## src/rtl/pc_pkg.sv

```systemverilog
// pc_pkg: shared operation encoding and stack-pointer sizing for the RISC-SPM program counter.
package pc_pkg;

    typedef enum logic [2:0] {PC_HOLD, PC_LOAD, PC_CALL, PC_RET, PC_BR, PC_INC} pc_op_e;

    // sp counts 0..depth inclusive, so it needs one more code than the entry index
    function automatic int sp_width(input int depth);
        return $clog2(depth + 1);
    endfunction

endpackage

```

## src/rtl/ret_addr_stack.sv

```systemverilog
// ret_addr_stack: hardware LIFO of return addresses; ignores push when full and pop when empty,
// flagging either case on err_pulse.
module ret_addr_stack
    import pc_pkg::*;
#(
    parameter int WORD_SIZE   = 8,
    parameter int STACK_DEPTH = 4,
    localparam int SPW = sp_width(STACK_DEPTH),
    localparam int IW  = (STACK_DEPTH > 1) ? $clog2(STACK_DEPTH) : 1
) (
    input  logic                 clk,
    input  logic                 rst,
    input  logic                 push,
    input  logic                 pop,
    input  logic [WORD_SIZE-1:0] push_data,
    output logic [WORD_SIZE-1:0] top_data,
    output logic [SPW-1:0]       sp,
    output logic                 full,
    output logic                 empty,
    output logic                 err_pulse
);

    logic [WORD_SIZE-1:0] mem_q [STACK_DEPTH];
    logic [SPW-1:0]       sp_q, sp_d;
    logic                 do_push, do_pop;

    assign full      = sp_q == SPW'(STACK_DEPTH);
    assign empty     = sp_q == '0;
    assign sp        = sp_q;
    assign do_push   = push & ~full;
    assign do_pop    = pop & ~push & ~empty;
    assign err_pulse = (push & full) | (pop & ~push & empty);
    assign top_data  = mem_q[IW'(sp_q - 1'b1)];

    always_comb begin
        sp_d = do_push ? sp_q + 1'b1 : do_pop ? sp_q - 1'b1 : sp_q;
    end

    always_ff @(posedge clk or negedge rst) begin
        if (!rst) sp_q <= '0;
        else      sp_q <= sp_d;
    end

    // Contents are don't-care after reset, so the array carries no reset
    always_ff @(posedge clk) begin
        if (do_push) mem_q[IW'(sp_q)] <= push_data;
    end

endmodule

```

## src/rtl/pc_call_stack.sv

```systemverilog
// pc_call_stack: program counter with load, increment, signed relative branch and
// call/return through an internal return-address stack with sticky error flag.
module pc_call_stack
    import pc_pkg::*;
#(
    parameter int WORD_SIZE   = 8,
    parameter int STACK_DEPTH = 4,
    parameter int INC_STEP    = 1
) (
    input  logic                               clk,
    input  logic                               rst,
    input  logic [WORD_SIZE-1:0]               data_in,
    input  logic [WORD_SIZE-1:0]               offset,
    input  logic                               Load_PC,
    input  logic                               Call_PC,
    input  logic                               Ret_PC,
    input  logic                               Br_PC,
    input  logic                               Inc_PC,
    input  logic                               Clr_Err,
    output logic [WORD_SIZE-1:0]               count,
    output logic [sp_width(STACK_DEPTH)-1:0]   stk_sp,
    output logic                               stk_full,
    output logic                               stk_empty,
    output logic                               stk_err
);

    localparam logic [WORD_SIZE-1:0] STEP = WORD_SIZE'(INC_STEP);

    pc_op_e               op;
    logic [WORD_SIZE-1:0] count_q, count_d, top_data, ret_addr;
    logic                 err_q, err_d, err_pulse;

    always_comb begin
        op = Load_PC ? PC_LOAD :
             Call_PC ? PC_CALL :
             Ret_PC  ? PC_RET  :
             Br_PC   ? PC_BR   :
             Inc_PC  ? PC_INC  : PC_HOLD;
    end

    assign ret_addr = count_q + STEP;

    ret_addr_stack #(
        .WORD_SIZE  (WORD_SIZE),
        .STACK_DEPTH(STACK_DEPTH)
    ) u_stack (
        .clk      (clk),
        .rst      (rst),
        .push     (op == PC_CALL),
        .pop      (op == PC_RET),
        .push_data(ret_addr),
        .top_data (top_data),
        .sp       (stk_sp),
        .full     (stk_full),
        .empty    (stk_empty),
        .err_pulse(err_pulse)
    );

    // Wrap-around add of the two's-complement offset is plain modular addition
    always_comb begin
        count_d = (op == PC_LOAD)             ? data_in :
                  (op == PC_CALL && !stk_full)  ? data_in :
                  (op == PC_RET  && !stk_empty) ? top_data :
                  (op == PC_BR)               ? count_q + offset :
                  (op == PC_INC)              ? count_q + STEP : count_q;
        err_d   = err_pulse | (err_q & ~Clr_Err);
    end

    always_ff @(posedge clk or negedge rst) begin
        if (!rst) begin
            count_q <= '0;
            err_q   <= 1'b0;
        end else begin
            count_q <= count_d;
            err_q   <= err_d;
        end
    end

    assign count   = count_q;
    assign stk_err = err_q;

endmodule

```

## config.mk

```make
export PLATFORM = ihp-sg13g2
export DESIGN_NAME = pc_call_stack
export DESIGN_NICKNAME = d
export VERILOG_FILES = /design/src/rtl/pc_pkg.sv /design/src/rtl/ret_addr_stack.sv /design/src/rtl/pc_call_stack.sv
export SDC_FILE = /design/constraint.sdc
export NUM_CORES = 1
export LEC_CHECK = 0
export ABC_AREA = 1
export BUFFER_PORTS_ARGS = -buffer_cell sg13g2_buf_2
export CORE_MARGIN = 25
export CORE_UTILIZATION = 57
export DETAILED_ROUTE_END_ITERATION = 8
export PLACE_DENSITY = 0.81
export REMOVE_ABC_BUFFERS = 1
export SETUP_SLACK_MARGIN = 0.1
export SLEW_MARGIN = 20
export SYNTH_ARGS = -nofsm -noshare
export SYNTH_HDL_FRONTEND = slang
export SYNTH_SLANG_ARGS = --single-unit
```

## constraint.sdc

```tcl
create_clock -name clk -period 1.7 [get_ports clk]
set_clock_uncertainty 0.2 [all_clocks]
set_input_delay 0 -clock clk [delete_from_list [all_inputs] [get_ports clk]]
set_output_delay 0 -clock clk [all_outputs]
set_load 0.01 [all_outputs]
```

==> reports/metrics.yaml, run 1 <==
outcome: "complete, no violations"
slew_headroom: 0.844
chipHeight_um: 139
power_density_nw_per_um2: 665
required_ns: 1.61
total_power_mw: 3.78
core_area_um2: 7680
yosys_warnings: 1
worstPathArrival_ns: 1.45
setup_tns_ns: 0
drcViolationCount: 0
cts.sink_count: 44
grtUsageTotal: 0.0658
drive_gt1_frac: 0.194
synthDistinctLibCells: 28
hpwlAfterDp_mm: 6.76
routed_via_density: 5.88
critical_path_class: "register to register"
max-cap-violations: 0
clockRootBuffer: "buf_4"
power_leakage_nw: 163
seqPwrFrac: 0.583
ant_nets: 0
drtPass1Iterations: 4
start_util: 0.590
mostFrequentLayoutCell: "dfrbpq_1"
cp-end-kind: "register"
place.gp.congestion: 0.496
io_pins: 38
antennaDiodeCount: 0
synthMuxAreaShare: 0.0321
overflow: 0
synth_xor_area_frac: 0.0385
placed_area_um2: 5080
fmax_mhz: 649
critPathMaxFanout: 5
irDropWorstVdd_v: 0.00888
fin_crit_sh: 0.907
fillCellCount: 339
worst_pin_slew_ns: 0.391
min_period_ns: 1.54
yosys_register_bits: 44
routed_wl_mm: 9.45
synth_comb_area_leader: "simple AND/OR/NAND/NOR gates"
cts_buffers: 9
ys_seq_area_frac: 0.476
drt-initial-drc-count: 287
switching_power_mw: 1.08
timing.final.ws_setup_ns: 0.159
vias: 2454
fin_util: 0.741
syn_to_final_growth_pct: 25.7
hold_class: "input port to register"
io_buffers: 37
grt_pass1_vias: 2319
antenna_found_initial: 0
grt_pass1_wl_mm: 14.3
start_kind: "register"
syn_area_per_cell_um2: 15.3
pwr-share-comb: 0.303
dr_wl_metal4_um: 855
finalSetupViolCount: 0
synth-simple-area-share: 0.220
synth_compound_area_frac: 0.164
clk_path_buf_depth: 2
wl_metal2_mm: 4.93
p_clk_frac: 0.115
wl_per_cell_um: 22.7
layout_common_cells: "42 x dfrbpq_1, 39 x buf_2, 36 x nor2_1"
regArea_um2: 2160
synth_ff_type: "dfrbpq_1"
grt_setup_unrepaired: "yes"
grt_max_degree: 9
swShare: 0.284
h-tree-depth: 3
multi_input_area_um2: 2070
place_ws_ns: 0.184
cts_tree: "done"
die_area_um2: 19400
taps: 0
syn_area_um2: 4530
syn_inst: 295
clock_latency_ns: 0.23
hold_violations: 0
nNetsFinal: 439
drv_fanout: 0
stdcell_area_um2: 5690
clk_pin_slew_ns: 0.05
std_cell_rows: 23
die_w_um: 139
internal-power_mw: 2.71
drv_slew: 0
route.metal3.wl_mm: 3.67
state kept, by name, summed over array words and instances (netlist names):
signal,flops
count,8
stk_err,1
u_stack.mem_q,32
u_stack.sp,3
worst paths after layout:
path                                      from             endpoint  slack [ns]  cells past startpoint
setup / recovery                 u_stack.sp[1]             count[0]        0.16                     10
setup reg to reg                 u_stack.sp[1]             count[0]        0.16                     10
max in group asynchronous                  rst             count[7]        0.84                      3
min in group asynchronous                  rst        u_stack.sp[2]        0.14                      2
hold reg to reg            u_stack.mem_q[1][6]  u_stack.mem_q[1][6]        0.11                      2
hold / removal                       offset[3]             count[3]        0.04                      7
Yosys cell counts, types with 2 or more instances:
cell type  count  share of area
inv_1         20          0.024
a21oi_1       32          0.064
inv_2          5         0.0080
buf_8          2          0.010
xor2_1         7          0.022
dfrbpq_1      44           0.48
nand2_1       32          0.051
nor2b_2        2         0.0056
and2_1         4         0.0080
a22oi_1       23          0.055
nand2b_1       2         0.0040
nand4_1        2         0.0048
nor3_1         2         0.0040
xnor2_1        5          0.016
nand2_2       12          0.029
a21o_1         4          0.011
inv_4          2         0.0048
nor2_1        39          0.063
buf_1          4         0.0064
mux2_1         8          0.032
nand3_1       18          0.036
nor2_2         5          0.012
o21ai_1       15          0.030
buf_2          2         0.0040
cells by family after synthesis:
family          after synthesis
compound gates               75
xor+xnor                     12
buf+inv                      36
flops                        44
mux                           8
other cells                   1
simple gates                119
critical path: stages (launching register included):
cell and delay, ns:
dfrbpq_1 0.22, nor2_2 0.12, inv_4 0.05, nor2b_2 0.08, nor2_2 0.07, nor2_2 0.08
inv_2 0.06, nand2b_1 0.04, dlygate4sd3_1 0.36, nand2_1 0.05, o21ai_1 0.08
layout make-up:
type                            instances  area share
Sequential cell                        44       0.379
Tie cell                               32      0.0408
Inverter                               27      0.0296
Clock buffer                            9      0.0230
Timing Repair Buffer                   87       0.160
Multi-Input combinational cell        214       0.363
Clock inverter                          4     0.00383
metal layers:
layer / GRT usage / share of wire / up-vias
Metal1: - / - / 1239
Metal2: 0.176 / 0.52 / 1114
Metal3: 0.0930 / 0.39 / 101
Metal4: 0.00423 / 0.090 / 0
Metal5: 0 / 0 / -
per-stage QoR:
stage | hold WS (ns) | cells
floorplan | -0.103 | 317
global placement | 0.00814 | 372
detailed placement | 0.0104 | 372
CTS | 0.0244 | 408
global route | 0.0927 | 417
finish | 0.0378 | 417
power by group through the flow:
| stage | clock network (mW) | logic [mW] | registers (mW) |
|---|---|---|---|
| final | 0.434 | 1.15 | 2.20 |
| after global placement | 0 | 1.04 | 2.20 |
| after detailed placement | 0 | 1.06 | 2.21 |
| after global routing | 0.491 | 1.28 | 2.24 |
| after CTS | 0.444 | 1.11 | 2.20 |
| after floorplan | 0 | 0.707 | 2.19 |
repair_timing:
item / 4_1_cts / 5_1_grt
endpoints found under the hold margin: 14 / 0
resized for setup: 0 / 7
setup buffers: 0 / 9
setup endpoints to repair: 0 / 5
hold buffers: 23 / 0
(Power assumes the default switching activity.)
==> run 2, diff against run 1 <==
REMOVE_ABC_BUFFERS = not set   (was 1)
==> reports/metrics.yaml, run 2 (same netlist as run 1, synthesis figures left out) <==
critical_path_buf_inv_count: 6  # +3
clock_latency_ns: 0.22  # about the same
overflow: 0  # unchanged
io_buffers: 37  # unchanged
clockRootBuffer: "buf_4"
required_ns: 1.61  # about the same
clk_path_buf_depth: 2  # unchanged
core_area_um2: 7680  # unchanged
slew_headroom: 0.895  # +0.0509
h-tree-depth: 3  # unchanged
ant_nets: 0  # unchanged
irDropWorstVdd_v: 0.0105  # +18%
cp_common_cell: "nor2_1"
die_w_um: 139  # unchanged
routed_via_density: 5.87  # -0.29%
start_util: 0.590  # unchanged
nNetsFinal: 438  # -0.23%
drtPass1Iterations: 4  # unchanged
hold_violations: 0  # unchanged
worstPathArrival_ns: 1.47  # +0.02 ns
fmax_mhz: 640  # -1.3%
mostFrequentLayoutCell: "dfrbpq_1"
min_period_ns: 1.56  # +0.0211 ns
grt_max_degree: 9  # unchanged
cts_buffers: 9  # unchanged
clk_pin_slew_ns: 0.05  # about the same
outcome: "complete, no violations"
syn_to_final_growth_pct: 25.1
grt_setup_unrepaired: "yes"
largest_reg_flops: 32  # unchanged
antenna_found_initial: 0  # unchanged
taps: 0  # unchanged
drive_gt1_frac: 0.188  # -0.00674
drv_slew: 0  # unchanged
finalSetupViolCount: 0  # unchanged
grt_pass1_vias: 2394  # +3.2%
power_leakage_nw: 161  # -1.5%
routed_wl_mm: 9.72  # +2.8%
antennaDiodeCount: 0  # unchanged
power_density_nw_per_um2: 669  # +0.60%
cp-end-kind: "register"
place.gp.congestion: 0.518  # +4.5%
placed_area_um2: 5100  # +0.39%
fin_crit_sh: 0.919  # +0.0124
io_pins: 38  # unchanged
chipHeight_um: 139  # unchanged
std_cell_rows: 23  # unchanged
worst_pin_slew_ns: 0.264  # -0.128 ns
drcViolationCount: 0  # unchanged
vias: 2441  # -0.53%
start_kind: "input port"
drv_fanout: 0  # unchanged
wl_per_cell_um: 23.4  # +3.0%
crit_path_top_delay_cell: "dlygate4sd3_1"
critPathMaxFanout: 8  # +3
cts_tree: "done"
grt_pass1_wl_mm: 15.3  # +7.0%
path_delay_family: "buffers and inverters"
regMostFlops: "u_stack.mem_q"
max_stage_delay_ns: 0.35  # about the same
critical_path_class: "input port to register"
worstPathCellList: "dlygate4sd3_1 > buf_2 > inv_1 > nor2_1 > inv_1 > nor2_1 > nor2_1 > inv_2 > buf_1 > nand2b_1 > nand2_1 > o21ai_1"
max-cap-violations: 0  # unchanged
drt-initial-drc-count: 179  # -38%
hpwlAfterDp_mm: 7.08  # +4.8%
layout_common_cells: "42 x dfrbpq_1, 37 x nor2_1, 37 x buf_2"
cts.sink_count: 44  # unchanged
stdcell_area_um2: 5660  # -0.48%
die_area_um2: 19400  # unchanged
hold_class: "input port to register"
grtUsageTotal: 0.0692  # +0.00339
setup_tns_ns: 0  # unchanged
## run 2: cell type report
cell class / instances / area [µm²]
clock buffer: 9 / 131
clock inverter: 4 / 21.8
fill: 363 / 2010
inverter: 27 / 167
multi-input combinational: 214 / 2060
sequential: 44 / 2160
tie: 32 / 232
timing repair buffer: 86 / 889
## run 2: report_power, final
part	internal [mW]	total [mW]	switching, mW
Combinational	0.492	1.14	0.652
Clock	0.202	0.435	0.233
Sequential	2.01	2.21	0.198
## run 2: stage by stage
step	std cells	util	setup slack (ns)	hold WS (ns)	power, mW
finish	416	0.738	0.138	0.0322	3.79
global route	416	0.738	0.0484	0.0605	4.01
CTS	409	0.729	0.116	0.0128	3.76
detailed placement	375	0.664	0.147	0.0140	3.29
global placement	375	0.664	0.192	0.0110	3.24
floorplan	326	-	0.206	-0.103	2.94
## run 2: final timing paths
check / cells past startpoint / from / endpoint / slack [ns]
max: 12 / Call_PC / count[0] / 0.14
min: 7 / offset[3] / count[4] / 0.03
max reg2reg: 15 / count[1] / count[6] / 0.18
min reg2reg: 2 / u_stack.mem_q[2][5] / u_stack.mem_q[2][5] / 0.11
max in group asynchronous: 3 / rst / count[6] / 0.84
min in group asynchronous: 2 / rst / u_stack.sp[2] / 0.18
## run 2: metal layers
layer | routed length [µm] | up-vias | track usage
Metal5 | 0 | - | 0
Metal2 | 5110 | 1102 | 0.184
Metal3 | 3890 | 98 | 0.0995
Metal4 | 714 | 0 | 0.00305
Metal1 | - | 1241 | -
## run 2: repair_timing
action / 4_1_cts / 5_1_grt
setup buffers: 0 / 7
hold buffers: 21 / 0
setup endpoints to repair: 0 / 17
resized for setup: 0 / 4
hold endpoints to repair: 14 / 0
## run 2: worst register-to-register path: stages, from the launching register on
cell and delay, ns:
dfrbpq_2 0.21, inv_1 0.04, nand2_1 0.09, a21oi_2 0.10, nand2_2 0.07, nand3_1 0.08, nand2_2 0.08, nand2_2 0.04
nand2_2 0.05, nand2_2 0.04, nand2_2 0.06, nand2_2 0.05, nand2_1 0.06, o21ai_1 0.10, nand3_1 0.09, nand2_1 0.06
==> run 3, diff against run 2 <==
clock period = 1.59 ns   (was 1.7 ns; I/O delays follow)
==> reports/metrics.yaml, run 3 (same netlist as run 1, synthesis figures left out) <==
grt_pass1_wl_mm: 15.1  # -1.6%
clk_path_buf_depth: 2  # unchanged
irDropWorstVdd_v: 0.00471  # -55%
vias: 2777  # +14%
antenna_found_initial: 0  # unchanged
failed_checks: "setup timing"
core_area_um2: 7680  # unchanged
hold_class: "input port to register"
cts.sink_count: 44  # unchanged
clock_latency_ns: 0.24  # +0.02 ns
max-cap-violations: 0  # unchanged
routed_wl_mm: 12.0  # +24%
fin_crit_sh: 1.08
fin_util: 0.777  # +0.0397
grt_pass1_vias: 2461  # +2.8%
nNetsFinal: 460  # +5.0%
finalSetupViolCount: 6  # +6
fillCellCount: 310  # -15%
chipHeight_um: 139  # unchanged
metal3_usage: 0.102  # +0.00290
h-tree-depth: 3  # unchanged
taps: 0  # unchanged
routed_via_density: 6.30  # +7.3%
drive_gt1_frac: 0.229  # +0.0415
cp_common_cell: "nand2_1"
critical_path_buf_inv_count: 4  # -2
largest_reg_flops: 32  # unchanged
crit_path_top_delay_cell: "dfrbpq_2"
place.gp.congestion: 0.521  # +0.52%
drt-initial-drc-count: 233  # +30%
die_w_um: 139  # unchanged
io_pins: 38  # unchanged
std_cell_rows: 23  # unchanged
critPathMaxFanout: 4  # -4
ant_nets: 0  # unchanged
clk_pin_slew_ns: 0.06  # about the same
ff2ff_setup_slack_ns: -0.12  # -0.30 ns
drv_slew: 0  # unchanged
io_buffers: 37  # unchanged
outcome: "finished with violations"
layout_common_cells: "45 x buf_2, 40 x buf_1, 38 x dfrbpq_1"
hold_violations: 0  # unchanged
path_delay_family: "simple AND/OR/NAND/NOR gates"
fmax_mhz: 585
wl_per_cell_um: 27.3  # +17%
drtPass1Iterations: 4  # unchanged
required_ns: 1.51  # -0.10 ns
start_util: 0.590  # unchanged
regMostFlops: "u_stack.mem_q"
cp-end-kind: "register"
slew_headroom: 0.888  # -0.00642
drv_fanout: 0  # unchanged
top_usage_layer: "Metal2"
overflow: 0  # unchanged
mostFrequentLayoutCell: "buf_2"
worstPathCellList: "buf_2 > nand2_2 > nor2b_2 > inv_1 > nor2_2 > inv_2 > nor2_2 > nand3_1 > xor2_1 > inv_2 > a21oi_1 > nand2_1 > nand2_1 > nand2_1"
drcViolationCount: 0  # unchanged
grt_setup_unrepaired: "yes"
die_area_um2: 19400  # unchanged
critical_path_class: "register to register"
hpwlAfterDp_mm: 6.76  # -4.6%
min_period_ns: 1.71
cts_tree: "done"
worst_pin_slew_ns: 0.280  # +0.0161 ns
metal2_usage: 0.179  # -0.00563
timing.final.ws_setup_ns: -0.120  # -0.258 ns
syn_to_final_growth_pct: 31.9
grtUsageTotal: 0.0687  # -0.000462
total_power_mw: 4.28  # +13%
antennaDiodeCount: 0  # unchanged
start_kind: "register"
max_stage_delay_ns: 0.22  # -0.13 ns
cts_buffers: 9  # unchanged
gr-usage-metal4: 0.00282  # -0.000235
power_leakage_nw: 153  # -4.8%
grt_max_degree: 9  # unchanged
worstPathArrival_ns: 1.63  # +0.16 ns
power_density_nw_per_um2: 717  # +7.2%
clockRootBuffer: "buf_4"
==> run 3: repair_timing <==
| action | CTS | global route |
|---|---|---|
| hold buffers | 21 | 0 |
| setup endpoints to repair | 2 | 22 |
| pin swaps | 1 | 15 |
| resized for setup | 1 | 21 |
| setup buffers | 6 | 20 |
| hold endpoints to repair | 14 | 0 |
==> run 3: routing by layer <==
metal,part of all wire,up-vias,wire length (µm)
Metal5,0,-,0
Metal1,-,1284,-
Metal2,0.50,1299,6010
Metal3,0.39,194,4650
Metal4,0.11,0,1360
==> run 3: worst paths after layout <==
check | cells past startpoint | endpoint | startpoint
min in group asynchronous | 2 | u_stack.sp[2] | rst
worst max register to register | 14 | count[7] | count[1]
worst max-delay path | 14 | count[7] | count[1]
max in group asynchronous | 3 | count[3] | rst
worst min register to register | 2 | u_stack.mem_q[1][5] | u_stack.mem_q[1][5]
worst min-delay path | 7 | count[1] | offset[1]
==> run 3: report_power, final <==
part,total (mW),internal (mW),switching (mW)
logic,1.41,0.602,0.805
clock network,0.506,0.237,0.269
registers,2.37,2.16,0.211
total,4.28,3.00,1.29
==> run 3: metrics by stage <==
step | setup WS (ns) | instance area, µm² | setup TNS [ns] | cells | hold slack [ns]
floorplan | 0.141 | 4750 | 0 | 326 | -0.103
global placement | 0.126 | 5130 | 0 | 378 | 0.00942
detailed placement | 0.0431 | 5130 | 0 | 378 | 0.00869
CTS | 0.110 | 5690 | 0 | 421 | 0.00190
global route | -0.192 | 5970 | -0.727 | 441 | 0.0703
finish | -0.120 | 5970 | -0.189 | 441 | 0.0635
==> run 3: layout make-up <==
type                       count  area [µm²]  area share
sequential                    44        2170       0.363
multi-input combinational    214        2090       0.350
timing repair buffer         108        1140       0.191
tie                           32         232      0.0389
inverter                      27         169      0.0283
clock buffer                  12         152      0.0255
clock inverter                 4        21.8     0.00365
==> run 3: tightest hold or removal path, stage by stage <==
cell and delay [ns]:
buf_2 0.07, nand2_2 0.04, and2_1 0.10, o21ai_1 0.08, nand3_1 0.05, nand3_1 0.07
nand2_1 0.04
